===== src/rtl/cursor_pkg.sv =====
// Shared constants for the cursor overlay: bitmap size, controller bit map,
// cursor colours, vsync detector states and the recentre helper.
package cursor_pkg;

  localparam int unsigned CURSOR_SIZE = 16;

  localparam logic [2:0] BTN_A      = 3'd7;
  localparam logic [2:0] BTN_B      = 3'd6;
  localparam logic [2:0] BTN_SELECT = 3'd5;
  localparam logic [2:0] BTN_START  = 3'd4;
  localparam logic [2:0] BTN_UP     = 3'd3;
  localparam logic [2:0] BTN_DOWN   = 3'd2;
  localparam logic [2:0] BTN_LEFT   = 3'd1;
  localparam logic [2:0] BTN_RIGHT  = 3'd0;

  localparam logic [23:0] COLOR_WHITE = 24'hFF_FF_FF;
  localparam logic [23:0] COLOR_GREEN = 24'h00_FF_00;

  typedef enum logic [1:0] {
    VS_WARM0,
    VS_WARM1,
    VS_WARM2,
    VS_RUN
  } vs_state_e;

  function automatic logic [9:0] center_pos(input int unsigned extent);
    return 10'((extent - CURSOR_SIZE) / 2);
  endfunction

endpackage


===== src/rtl/mod_cursor_rom.sv =====
// 16x16 crosshair bitmap: border rows/cols plus the two centre rows/cols.
module mod_cursor_rom (
  input  logic [3:0] i_row,
  input  logic [3:0] i_col,
  output logic       o_bit
);

  localparam logic [15:0] BITMAP [16] = '{
    16'hFFFF, 16'h8181, 16'h8181, 16'h8181,
    16'h8181, 16'h8181, 16'h8181, 16'hFFFF,
    16'hFFFF, 16'h8181, 16'h8181, 16'h8181,
    16'h8181, 16'h8181, 16'h8181, 16'hFFFF
  };

  logic [15:0] w_row_bits;

  assign w_row_bits = BITMAP[i_row];
  assign o_bit      = w_row_bits[i_col];

endmodule


===== src/rtl/mod_cursor_overlay.sv =====
// Cursor overlay: synchronizes controller buttons, moves a 16x16 crosshair once
// per frame on the vsync falling edge, and composites it over the RGB stream.
module mod_cursor_overlay
  import cursor_pkg::*;
#(
  parameter int unsigned SCREEN_W    = 640,
  parameter int unsigned SCREEN_H    = 480,
  parameter int unsigned FAST_STEP   = 4,
  parameter int unsigned HOLD_FRAMES = 16
) (
  input  logic       in_pix_clk,
  input  logic       in_reset_n,
  input  logic [9:0] in_pix_x,
  input  logic [9:0] in_pix_y,
  input  logic       in_vsync,
  input  logic [7:0] in_buttons,
  input  logic [7:0] in_pixel_r,
  input  logic [7:0] in_pixel_g,
  input  logic [7:0] in_pixel_b,
  output logic [7:0] out_pixel_r,
  output logic [7:0] out_pixel_g,
  output logic [7:0] out_pixel_b,
  output logic [9:0] out_cursor_x,
  output logic [9:0] out_cursor_y
);

  localparam logic signed [10:0] X_MAX    = 11'(SCREEN_W - CURSOR_SIZE);
  localparam logic signed [10:0] Y_MAX    = 11'(SCREEN_H - CURSOR_SIZE);
  localparam logic [9:0]         X_HOME   = center_pos(SCREEN_W);
  localparam logic [9:0]         Y_HOME   = center_pos(SCREEN_H);
  localparam logic signed [10:0] FAST     = 11'(FAST_STEP);
  localparam logic [7:0]         HOLD_THR = 8'(HOLD_FRAMES);

  logic [7:0] r_btn_meta;
  logic [7:0] r_btn_sync;
  logic       r_vs_meta;
  logic       r_vs_sync;
  logic       r_vs_prev;
  vs_state_e  r_vs_state;
  vs_state_e  w_vs_state_nxt;
  logic       w_tick;

  logic [9:0] r_cx;
  logic [9:0] r_cy;
  logic [7:0] r_hold;
  logic       r_green;
  logic       r_visible;
  logic       r_a_prev;
  logic       r_sel_prev;

  logic [9:0] w_cx_nxt;
  logic [9:0] w_cy_nxt;
  logic [7:0] w_hold_nxt;
  logic       w_green_nxt;
  logic       w_visible_nxt;
  logic       w_a_prev_nxt;
  logic       w_sel_prev_nxt;

  logic w_btn_a, w_btn_sel, w_btn_start, w_btn_up, w_btn_down, w_btn_left, w_btn_right;
  logic w_any_dir;
  logic w_unused_btn_b;

  logic signed [10:0] w_step;
  logic signed [10:0] w_dx;
  logic signed [10:0] w_dy;
  logic signed [10:0] w_nx;
  logic signed [10:0] w_ny;
  logic [9:0]         w_cx_clamped;
  logic [9:0]         w_cy_clamped;

  logic [9:0]  w_rel_x;
  logic [9:0]  w_rel_y;
  logic        w_in_box;
  logic        w_rom_bit;
  logic        w_hit;
  logic [23:0] w_color;
  logic [23:0] r_pix;

  // Synchronizers; the vsync chain idles high so reset looks like "not in sync".
  always_ff @(posedge in_pix_clk or negedge in_reset_n) begin
    if (!in_reset_n) begin
      r_btn_meta <= '0;
      r_btn_sync <= '0;
      r_vs_meta  <= 1'b1;
      r_vs_sync  <= 1'b1;
      r_vs_prev  <= 1'b1;
      r_vs_state <= VS_WARM0;
    end else begin
      r_btn_meta <= in_buttons;
      r_btn_sync <= r_btn_meta;
      r_vs_meta  <= in_vsync;
      r_vs_sync  <= r_vs_meta;
      r_vs_prev  <= r_vs_sync;
      r_vs_state <= w_vs_state_nxt;
    end
  end

  // Edges are only trusted once prev/sync both hold post-reset samples, so a
  // vsync already low at reset release does not produce a tick.
  always_comb begin
    w_vs_state_nxt = r_vs_state;
    w_tick         = 1'b0;
    case (r_vs_state)
      VS_WARM0: w_vs_state_nxt = VS_WARM1;
      VS_WARM1: w_vs_state_nxt = VS_WARM2;
      VS_WARM2: w_vs_state_nxt = VS_RUN;
      VS_RUN:   w_tick         = r_vs_prev & ~r_vs_sync;
      default:  w_vs_state_nxt = VS_WARM0;
    endcase
  end

  assign w_btn_a        = r_btn_sync[BTN_A];
  assign w_btn_sel      = r_btn_sync[BTN_SELECT];
  assign w_btn_start    = r_btn_sync[BTN_START];
  assign w_btn_up       = r_btn_sync[BTN_UP];
  assign w_btn_down     = r_btn_sync[BTN_DOWN];
  assign w_btn_left     = r_btn_sync[BTN_LEFT];
  assign w_btn_right    = r_btn_sync[BTN_RIGHT];
  assign w_unused_btn_b = r_btn_sync[BTN_B];
  assign w_any_dir      = w_btn_up | w_btn_down | w_btn_left | w_btn_right;

  always_comb begin
    w_step = (r_hold >= HOLD_THR) ? FAST : 11'sd1;
    w_dx   = '0;
    w_dy   = '0;
    if (w_btn_left && !w_btn_right) w_dx = -w_step;
    else if (w_btn_right && !w_btn_left) w_dx = w_step;
    if (w_btn_up && !w_btn_down) w_dy = -w_step;
    else if (w_btn_down && !w_btn_up) w_dy = w_step;

    w_nx = $signed({1'b0, r_cx}) + w_dx;
    w_ny = $signed({1'b0, r_cy}) + w_dy;

    if (w_nx < 0)          w_cx_clamped = '0;
    else if (w_nx > X_MAX) w_cx_clamped = X_MAX[9:0];
    else                   w_cx_clamped = w_nx[9:0];

    if (w_ny < 0)          w_cy_clamped = '0;
    else if (w_ny > Y_MAX) w_cy_clamped = Y_MAX[9:0];
    else                   w_cy_clamped = w_ny[9:0];
  end

  always_comb begin
    w_cx_nxt       = r_cx;
    w_cy_nxt       = r_cy;
    w_hold_nxt     = r_hold;
    w_green_nxt    = r_green;
    w_visible_nxt  = r_visible;
    w_a_prev_nxt   = r_a_prev;
    w_sel_prev_nxt = r_sel_prev;
    if (w_tick) begin
      if (w_btn_start) begin
        w_cx_nxt   = X_HOME;
        w_cy_nxt   = Y_HOME;
        w_hold_nxt = '0;
      end else begin
        w_cx_nxt = w_cx_clamped;
        w_cy_nxt = w_cy_clamped;
        if (!w_any_dir)           w_hold_nxt = '0;
        else if (r_hold != 8'hFF) w_hold_nxt = r_hold + 8'd1;
      end
      if (w_btn_a && !r_a_prev)     w_green_nxt   = ~r_green;
      if (w_btn_sel && !r_sel_prev) w_visible_nxt = ~r_visible;
      w_a_prev_nxt   = w_btn_a;
      w_sel_prev_nxt = w_btn_sel;
    end
  end

  always_ff @(posedge in_pix_clk or negedge in_reset_n) begin
    if (!in_reset_n) begin
      r_cx       <= X_HOME;
      r_cy       <= Y_HOME;
      r_hold     <= '0;
      r_green    <= 1'b0;
      r_visible  <= 1'b1;
      r_a_prev   <= 1'b0;
      r_sel_prev <= 1'b0;
    end else begin
      r_cx       <= w_cx_nxt;
      r_cy       <= w_cy_nxt;
      r_hold     <= w_hold_nxt;
      r_green    <= w_green_nxt;
      r_visible  <= w_visible_nxt;
      r_a_prev   <= w_a_prev_nxt;
      r_sel_prev <= w_sel_prev_nxt;
    end
  end

  // Unsigned wrap makes pixels left of/above the cursor land far outside [0,15].
  assign w_rel_x  = in_pix_x - r_cx;
  assign w_rel_y  = in_pix_y - r_cy;
  assign w_in_box = (w_rel_x[9:4] == '0) && (w_rel_y[9:4] == '0);

  mod_cursor_rom u_rom (
    .i_row (w_rel_y[3:0]),
    .i_col (w_rel_x[3:0]),
    .o_bit (w_rom_bit)
  );

  assign w_color = r_green ? COLOR_GREEN : COLOR_WHITE;
  assign w_hit   = r_visible & w_in_box & w_rom_bit;

  always_ff @(posedge in_pix_clk or negedge in_reset_n) begin
    if (!in_reset_n) r_pix <= '0;
    else             r_pix <= w_hit ? w_color : {in_pixel_r, in_pixel_g, in_pixel_b};
  end

  assign out_pixel_r  = r_pix[23:16];
  assign out_pixel_g  = r_pix[15:8];
  assign out_pixel_b  = r_pix[7:0];
  assign out_cursor_x = r_cx;
  assign out_cursor_y = r_cy;

endmodule

===== config.mk =====
export PLATFORM = asap7
export DESIGN_NAME = mod_cursor_overlay
export DESIGN_NICKNAME = d
export VERILOG_FILES = /design/src/rtl/cursor_pkg.sv /design/src/rtl/mod_cursor_rom.sv /design/src/rtl/mod_cursor_overlay.sv
export SDC_FILE = /design/constraint.sdc
export NUM_CORES = 1
export LEC_CHECK = 0
export BUFFER_PORTS_ARGS = -buffer_cell BUFx2_ASAP7_75t_R
export CORE_ASPECT_RATIO = 1.1
export CORE_MARGIN = 0.5
export CORE_UTILIZATION = 50
export CORNER = WC
export CTS_CLUSTER_SIZE = 14
export DETAILED_ROUTE_END_ITERATION = 10
export PLACE_DENSITY = 0.78
export SLEW_MARGIN = 20
export SYNTH_ARGS = -nofsm -noshare
export SYNTH_HDL_FRONTEND = slang
export SYNTH_HIERARCHICAL = 1
export SYNTH_MINIMUM_KEEP_SIZE = 0
export SYNTH_SLANG_ARGS = --single-unit

===== constraint.sdc =====
# times in ps, capacitances in fF
create_clock -name in_pix_clk -period 2280 [get_ports in_pix_clk]
set_clock_uncertainty 20 [all_clocks]
set_input_delay 684 -clock in_pix_clk [delete_from_list [all_inputs] [get_ports in_pix_clk]]
set_output_delay 684 -clock in_pix_clk [all_outputs]
set_load 1 [all_outputs]

=== Yosys cells after proc, flatten, opt, wreduce, memory -nomap -nowiden ===
Memory sizes are Yosys's and may differ from the RTL's.
Index checks and enable logic that the tools add are counted.

* Bits in read-only memories: 256
* Register bits after elaboration: 77
* Output and inout bits: 44
* Memories: 1
* Input bits: 55

{| class="wikitable"
|+ Memory list
! name !! depth !! width !! read ports !! clocked after Yosys merged registers in !! write ports !! RTL line !! RTL
|-
| (no name shown) || 16 || 16 || 1 || 0 || 0 || mod_cursor_rom.sv:17 || <nowiki>assign w_row_bits = BITMAP[i_row];</nowiki>
|}

* Add/subtract/negate cells: 6
* Equality and inequality tests: 5
* Mux-type cells: 22
* Reduce and logical (&&, ||, !) cells: 20
* $lt $le $gt $ge: 7
* Bitwise operators: 10

{| class="wikitable"
|+ Operators by type and width
! kind !! number
|-
| $mux W10 || 6
|-
| $mux W24 || 2
|-
| $mux W16 || 2
|-
| $mux W8 || 3
|-
| $add A11 B11 Y11 || 2
|-
| $lt A11 B1 Y1 const B || 2
|-
| $mux W11 || 2
|-
| $sub A10 B10 Y10 || 2
|-
| $logic_not A6 Y1 || 2
|-
| $gt A11 B10 Y1 const B || 1
|-
| $gt A11 B11 Y1 const B || 1
|-
| $neg A3 Y11 || 1
|-
| $mux W3 || 3
|-
| $add A8 B1 Y8 const B || 1
|-
| $ge A8 B5 Y1 const B || 1
|-
| $ne A8 B8 Y1 const B || 1
|-
| $logic_and A1 B1 Y1 || 7
|-
| $logic_not A1 Y1 || 6
|-
| $pmux W2 S3 || 1
|-
| $reduce_and A2 Y1 || 3
|-
| $ge A5 B5 Y1 const B || 1
|-
| $lt A4 B5 Y1 const B || 1
|-
| $not A4 Y5 || 1
|-
| $bmux W1 S4 || 1
|-
| 9 further kinds || 17
|}

=== Logic depth before layout (Yosys ltp) ===
Gate-level depths: netlist of the first run.

* Depth after elaboration: 9
* Mapped depth: 19

=== Modules after synthesis ===
The synthesis of the first run kept the hierarchy.

{| class="wikitable"
|+ By module, submodules not included
! module !! instances !! cells an instance !! area each (µm²)
|-
| mod_cursor_overlay || 1 || 548 || 75.495
|-
| mod_cursor_rom || 1 || 8 || 0.612
|}

=== Worst setup path after synthesis of the first run ===
Ideal clock, no wire load.

* Path kind: input port to flip-flop
* From: input port in_pix_x[0]
* To: register r_pix[16]
* Data arrival time: 1444.7 ps
* Path slack: 780.6 ps
* Data required time: 2225.2 ps
* Stages on the path: 19
* Cell sequence: NOR2x1 -> FAx1 -> INVx1 -> FAx1 -> MAJx2 -> AOI221x1 -> NOR2x1 -> INVx1 -> FAx1 -> NOR2x1 -> AND5x1 -> AND4x1 -> AND4x1 -> OA211x2 -> BUFx2 -> NOR2x1 -> NOR2x1 -> BUFx3 -> AO21x1

* Word-level cells in the longest chain between the ends: 6

{| class="wikitable"
|+ RTL lines
! what !! RTL line !! RTL
|-
| start: declaration || mod_cursor_overlay.sv:13 || <nowiki>input logic [9:0] in_pix_x,</nowiki>
|-
| $sub A10 B10 Y10 * || mod_cursor_overlay.sv:190 || <nowiki>assign w_rel_x = in_pix_x - r_cx;</nowiki>
|-
| branches (longest 3 deep; another with $bmux W1 S4) || -- ||
|-
| $and A1 B1 Y1 * || mod_cursor_overlay.sv:201 || <nowiki>assign w_hit = r_visible & w_in_box & w_rom_bit;</nowiki>
|-
| $mux W24 * || mod_cursor_overlay.sv:205 || <nowiki>else r_pix <= w_hit ? w_color : {in_pixel_r, in_pixel_g, in_pixel_b};</nowiki>
|-
| end signal: assignment || mod_cursor_overlay.sv:205 ||
|-
| end: declaration || mod_cursor_overlay.sv:77 || <nowiki>logic [23:0] r_pix;</nowiki>
|}

Every way passes the cells marked *. The select of a mux whose other input is x is not followed.
A chain may end at the register's enable or synchronous reset.

=== Worst setup path in the final report of the first run ===
* From: input port in_pix_x[0]
* To: register r_pix[19]

Same word-level chain as after synthesis.

==> run_results.csv, run 1 <==
group,metric,value,unit
sta,setup_tns,0,ps
final_layout,final_net_count,769,
setup_path,worst-setup-path-type,"in -> reg",
sta,timing_worst_slew_pin_value,229.1,ps
setup_path,end_kind,"register",
clock_tree,clockRootBuffer,"BUFx4_ASAP7_75t_R",
sta,fin_crit,1533,ps
yosys,yosysWarnings,33,
floorplan,start_util,51.20,%
min_path,hold_path_depth,1,
min_path,worst_hold_check_path_type,"reg -> reg",
clock_tree,tritoncts,"built",
yosys,synth.cell_area,75.79,µm²
detailed_routing,detail_route.vias_per_cell,6.879,
grt,grt_pass1_wl,2360,µm
grt,grt_max_degree,42,
detailed_routing,drt-pass1-iter-count,5,
detailed_routing,route.final.wire_length,1396,µm
yosys,synthesis.area_per_instance,0.1368,µm²
place,placedInstanceArea,85.93,µm²
sta,fmaxAchievable,0.6522,GHz
final_layout,n_antenna_cell,0,
power,internal_power,55.60,µW
place,preCtsSetupSlack,645.2,ps
setup_path,timing.reg2reg.worst_path_depth,17,
power,total_leakage_power,814.0,nW
floorplan,num_rows,47,
power,peakVddDrop,266.0,µV
detailed_routing,drt-wirelength-per-cell,1.745,µm
grt,globalRoute.totalOverflow,0,
detailed_routing,drt_iter0_markers,157,
floorplan,fp.dieH,13.91,µm
setup_path,cp.arrival,1576,ps
floorplan,chipWidth,12.74,µm
power,p_sw,33.91,µW
run_status,outcome,"finished clean",
clock_tree,cts_num_sinks,74,
clock_tree,cts_setup_buffers,0,
clock_tree,htreeDepth,3,
sta,timing.final.max_slew_violations,0,
floorplan,die-area,177.2,µm²
power,p_per_area,1027,nW/µm²
power,power.sequential.fraction,36.9,%
floorplan,core-area,148.0,µm²
detailed_routing,antenna_left,0,
clock_tree,skew_pair_late_insertion_delay,92,ps
clock_tree,clkTransAtPathRegs,38,ps
sta,finalHoldViolCount,0,
sta,rsz0062_at_grt,"no",
place,gp_weighted_congestion,0.5689,
sta,worst_slack,746.7,ps
final_layout,flow.area_growth_from_synthesis,16.10,%
final_layout,final_core_utilization,59.45,%
detailed_routing,via_count,5503,
job,max_cap_violations,0,
clock_tree,postCtsHoldBufs,0,
final_layout,finish.instance_area,87.99,µm²
floorplan,num_io_pins,99,
setup_path,worstPathRequired,2323,ps
setup_path,timing.critical_path.fanout_max,17,
clock_tree,post_cts_resized,0,
final_layout,area_of_the_multi_input_gates,40.62,µm²
sta,fin_worst_hold_slack,42.19,ps
place,placed_cells,782,
final_layout,layout-drive-gt1-share,33.29,%
final_layout,area.sequential,28.05,µm²
sta,setup-violations-final,0,
sta,maxSlewHeadroom,28.42,%
place,numPortBuffers,96,
detailed_routing,detail_route.drc_violations,0,
final_layout,final_cells,800,
power,share_comb_of_total_power,41.7,%
setup_path,start_kind,"input port",
power,power_switching_share,37.54,%
grt,grt_use_total,10.03,%
clock_tree,total_cts_buffers,9,
grt,first_global_vias,5323,
power,p_total,90.32,µW
yosys,post_synth_inst_count,554,
final_layout,final.fill_count,781,
power,clock_power_share,21.4,%
place,hpwl,1081,µm
sta,final_min_period_over_clock_period,67.25,%
clock_tree,cts-root-to-sink-buffers,2,
[final timing paths]
path	from	endpoint	slack, ps
setup / recovery	in_pix_x[0]	r_pix[19]	747
hold / removal	r_btn_meta[7]	r_btn_sync[7]	42
setup reg to reg	out_cursor_x[1]	r_pix[19]	1211
hold reg to reg	r_btn_meta[7]	r_btn_sync[7]	42
max in group asynchronous	in_reset_n	r_pix[8]	1425
min in group asynchronous	in_reset_n	r_btn_meta[2]	598
[final cells by class]
cell class | instances | share of cell area [%]
Clock buffer | 11 | 1.359
Clock inverter | 5 | 0.5137
Inverter | 91 | 4.557
Multi-Input combinational cell | 349 | 46.16
Sequential cell | 74 | 31.88
Tap cell | 94 | 3.115
Tie cell | 75 | 3.728
Timing Repair Buffer | 101 | 8.683
[placed cells by master (no fill, tap or decap), types with 3 or more instances in the layout]
| cell | instances |
|---|---|
| AND2x2_ASAP7_75t_R | 11 |
| AND3x1_ASAP7_75t_R | 17 |
| AND4x1_ASAP7_75t_R | 10 |
| AND5x1_ASAP7_75t_R | 3 |
| AO211x2_ASAP7_75t_R | 5 |
| AO21x1_ASAP7_75t_R | 39 |
| AO221x1_ASAP7_75t_R | 6 |
| AO22x1_ASAP7_75t_R | 5 |
| AO32x1_ASAP7_75t_R | 5 |
| AOI21x1_ASAP7_75t_R | 6 |
| AOI22x1_ASAP7_75t_R | 4 |
| BUFx10_ASAP7_75t_R | 3 |
| BUFx2_ASAP7_75t_R | 99 |
| BUFx4_ASAP7_75t_R | 9 |
| DFFASRHQNx1_ASAP7_75t_R | 74 |
| FAx1_ASAP7_75t_R | 13 |
| INVx1_ASAP7_75t_R | 89 |
| MAJx2_ASAP7_75t_R | 6 |
| NAND2x1_ASAP7_75t_R | 38 |
| NOR2x1_ASAP7_75t_R | 19 |
| NOR3x1_ASAP7_75t_R | 3 |
| OA211x2_ASAP7_75t_R | 15 |
| OA21x2_ASAP7_75t_R | 11 |
| OA22x2_ASAP7_75t_R | 5 |
| OA31x2_ASAP7_75t_R | 7 |
| OAI21x1_ASAP7_75t_R | 8 |
| OAI22x1_ASAP7_75t_R | 3 |
| OR2x2_ASAP7_75t_R | 15 |
| OR3x1_ASAP7_75t_R | 32 |
| OR4x1_ASAP7_75t_R | 10 |
| OR5x1_ASAP7_75t_R | 7 |
| TIEHIx1_ASAP7_75t_R | 74 |
| XNOR2x2_ASAP7_75t_R | 25 |
| XOR2x2_ASAP7_75t_R | 8 |
[layer usage]
layer	share of wire, %	global-route usage, %	wire length (µm)
M6	0	0	0
M3	52	21.90	727
M2	34	21.73	479
M4	8.9	2.096	124
M5	4.7	2.935	65
M7	0	0	0
[flip-flops by register name, summed over array words and instances (netlist names)]
name          flops
r_vs_sync         1
r_pix            24
r_btn_meta        7
r_hold            8
out_cursor_x     10
r_vs_prev         1
r_btn_sync        7
r_visible         1
r_a_prev          1
r_green           1
r_sel_prev        1
r_vs_meta         1
out_cursor_y      9
r_vs_state        2
[worst max-delay path: stages]
cell	delay, ps
BUFx2_ASAP7_75t_R	26
NOR2x1_ASAP7_75t_R	22
FAx1_ASAP7_75t_R	48
INVx1_ASAP7_75t_R	33
FAx1_ASAP7_75t_R	42
MAJx2_ASAP7_75t_R	49
AOI221x1_ASAP7_75t_R	35
NOR2x1_ASAP7_75t_R	26
INVx1_ASAP7_75t_R	20
FAx1_ASAP7_75t_R	80
NOR2x1_ASAP7_75t_R	22
AND5x1_ASAP7_75t_R	59
AND4x1_ASAP7_75t_R	52
AND4x1_ASAP7_75t_R	54
OA211x2_ASAP7_75t_R	63
NOR2x1_ASAP7_75t_R	84
NOR2x1_ASAP7_75t_R	115
AO21x1_ASAP7_75t_R	53
[power by group through the flow]
| stage | Clock (mW) | Sequential, mW | Combinational, mW |
|---|---|---|---|
| floorplan | 0 | 0.0307 | 0.0344 |
| global placement | 0 | 0.0338 | 0.0369 |
| detailed placement | 0 | 0.0340 | 0.0374 |
| CTS | 0.0196 | 0.0333 | 0.0375 |
| global route | 0.0207 | 0.0337 | 0.0396 |
| finish | 0.0193 | 0.0333 | 0.0377 |
(Power assumes the default switching activity.)
==> run 2: changes to the inputs <==
- clock period: 2280 -> 1525 ps (I/O delays scaled with it)
==> run 2 against run 1 <==
Routed wire length increased by 0.79%; via count increased by 0.31%; final area increased by 0.17%; sequential share of layout area decreased by 0.053 points; core utilization increased by 0.099 points; non-clock buffer count increased by 1; combinational power increased by 49%; final cell count increased by 0.13%; hold slack improved by 0.45 ps; setup slack got worse by 450 ps; clock power increased by 55%; highest routed layer unchanged.
==> run_results.csv, run 2 (same netlist as run 1, synthesis figures left out) <==
group,metric,value,unit
run_status,outcome,"finished clean",
detailed_routing,drt_iter0_markers,122,
final_layout,layout-drive-gt1-share,33.38,%
sta,fin_crit,1227,ps
min_path,worst_hold_check_path_type,"reg -> reg",
final_layout,final_cell_mix,"99 x BUFx2_ASAP7_75t_R, 89 x INVx1_ASAP7_75t_R, 74 x DFFASRHQNx1_ASAP7_75t_R, 74 x TIEHIx1_ASAP7_75t_R, 39 x AO21x1_ASAP7_75t_R",
clock_tree,cts_setup_buffers,0,
setup_path,worst-setup-path-type,"in -> reg",
sta,fmaxAchievable,0.8149,GHz
final_layout,flip_flop_count_of_the_largest_register_after_layout,24,
clock_tree,cts-root-to-sink-buffers,2,
detailed_routing,antenna_left,0,
detailed_routing,route.final.wire_length,1407,µm
setup_path,worstPathRequired,1569,ps
place,gp_weighted_congestion,0.5686,
power,clock_power_share,22.1,%
power,p_per_area,1541,nW/µm²
final_layout,final_net_count,770,
sta,finalHoldViolCount,0,
sta,timing_worst_slew_pin_value,230.5,ps
grt,grt_pass1_wl,2343,µm
floorplan,fp.dieH,13.91,µm
final_layout,mostFrequentLayoutCell,"BUFx2_ASAP7_75t_R",
power,peakVddDrop,446.2,µV
setup_path,timing.critical_path.fanout_max,16,
floorplan,num_rows,47,
grt,globalRoute.totalOverflow,0,
setup_path,cp.arrival,1271,ps
power,power.sequential.fraction,36.6,%
clock_tree,htreeDepth,3,
job,max_cap_violations,0,
power,p_sw,51.10,µW
power,share_comb_of_total_power,41.3,%
final_layout,flow.area_growth_from_synthesis,16.29,%
clock_tree,clockRootBuffer,"BUFx4_ASAP7_75t_R",
clock_tree,clkTransAtPathRegs,35,ps
final_layout,final.fill_count,756,
clock_tree,cts_num_sinks,74,
sta,final_min_period_over_clock_period,80.47,%
sta,rsz0062_at_grt,"no",
detailed_routing,detail_route.drc_violations,0,
grt,grt_max_degree,40,
grt,first_global_vias,5286,
setup_path,end_kind,"register",
place,hpwl,1084,µm
sta,maxSlewHeadroom,27.96,%
power,power_switching_share,37.62,%
clock_tree,skew_pair_late_insertion_delay,94,ps
floorplan,die-area,177.2,µm²
detailed_routing,wl_m3,738,µm
sta,setup_tns,0,ps
sta,setup-violations-final,0,
place,numPortBuffers,96,
sta,worst_slack,297.8,ps
clock_tree,tritoncts,"built",
floorplan,chipWidth,12.74,µm
place,preCtsSetupSlack,200.6,ps
detailed_routing,wire_length_on_m2,490,µm
floorplan,start_util,51.20,%
final_layout,registers.top_by_ff_count,"r_pix",
floorplan,core-area,148.0,µm²
detailed_routing,m4WireLength,116,µm
setup_path,start_kind,"input port",
detailed_routing,drt-wirelength-per-cell,1.757,µm
power,internal_power,83.92,µW
grt,grt_use_total,9.980,%
clock_tree,total_cts_buffers,9,
sta,timing.final.max_slew_violations,0,
power,total_leakage_power,816.9,nW
detailed_routing,detail_route.vias_per_cell,6.891,
floorplan,num_io_pins,99,
final_layout,n_antenna_cell,0,
detailed_routing,via_count,5520,
detailed_routing,drt-pass1-iter-count,4,
clock_tree,postCtsHoldBufs,0,
clock_tree,post_cts_resized,0,
==> run 2: cell count changes in the layout (fill, tap and decap cells not counted), sizes merged <==
| cell | before | now |
|---|---|---|
| BUF | 112 | 113 |
==> run 2: stage by stage <==
step	hold WS (ps)	cell area [µm²]	utilization (%)	total power [mW]	cells
2_1_floorplan	47.23	78.98	-	0.09691	627
3_3_place_gp	47.54	86.01	58.11	0.1053	783
3_5_place_dp	47.93	86.01	58.11	0.1062	783
4_1_cts	43.88	87.73	59.27	0.1357	799
5_1_grt	46.96	88.14	59.54	0.1409	801
6_report	42.64	88.14	59.54	0.1358	801
==> run 2: metal layers <==
metal / up-vias / global-route usage [%] / part of all wire [%]
M7: - / 0 / 0
M6: 0 / 0 / 0
M5: 0 / 3.475 / 4.3
M4: 80 / 1.803 / 8.2
M3: 344 / 21.38 / 52
M2: 3026 / 21.90 / 35
M1: 2070 / - / -
==> run 2: area by class of cell <==
type                    instances  area (µm²)  share of cell area, %
multi-input cells             349       40.62                  46.09
flip-flops and latches         74       28.05                  31.83
repair buffers                102       7.713                  8.751
inverters                      91       4.010                  4.549
tie cells                      75       3.281                  3.722
well taps                      94       2.741                  3.110
clock buffers                  11       1.268                  1.439
clock inverters                 5      0.4520                 0.5128
==> run 2: critical path, cell delays in order <==
cell,delay (ps)
BUFx2_ASAP7_75t_R,26
NOR2x1_ASAP7_75t_R,23
FAx1_ASAP7_75t_R,48
INVx1_ASAP7_75t_R,33
FAx1_ASAP7_75t_R,40
MAJx2_ASAP7_75t_R,50
AOI221x1_ASAP7_75t_R,34
NOR2x1_ASAP7_75t_R,26
INVx1_ASAP7_75t_R,20
FAx1_ASAP7_75t_R,82
NOR2x1_ASAP7_75t_R,21
AND5x1_ASAP7_75t_R,58
AND4x1_ASAP7_75t_R,52
AND4x1_ASAP7_75t_R,56
OA211x2_ASAP7_75t_R,65
NOR2x1_ASAP7_75t_R,37
NOR2x1_ASAP7_75t_R,85
AO21x1_ASAP7_75t_R,51
==> run 2: worst paths after layout <==
| check | cells after the start | start | slack (ps) | to |
|---|---|---|---|---|
| max | 18 | in_pix_x[0] | 298 | r_pix[6] |
| min | 1 | r_vs_meta | 43 | r_vs_sync |
| max reg2reg | 13 | r_btn_sync[1] | 532 | out_cursor_x[7] |
| min reg2reg | 1 | r_vs_meta | 43 | r_vs_sync |
| max in group asynchronous | 4 | in_reset_n | 898 | r_pix[10] |
| min in group asynchronous | 1 | in_reset_n | 369 | r_btn_meta[4] |
==> run 2: power by group through the flow <==
stage / sequential, mW / combinational (mW) / clock, mW
6_report: 0.0497 / 0.0561 / 0.0300
2_1_floorplan: 0.0457 / 0.0512 / 0
3_3_place_gp: 0.0504 / 0.0549 / 0
3_5_place_dp: 0.0506 / 0.0555 / 0
5_1_grt: 0.0502 / 0.0589 / 0.0318
4_1_cts: 0.0496 / 0.0558 / 0.0304
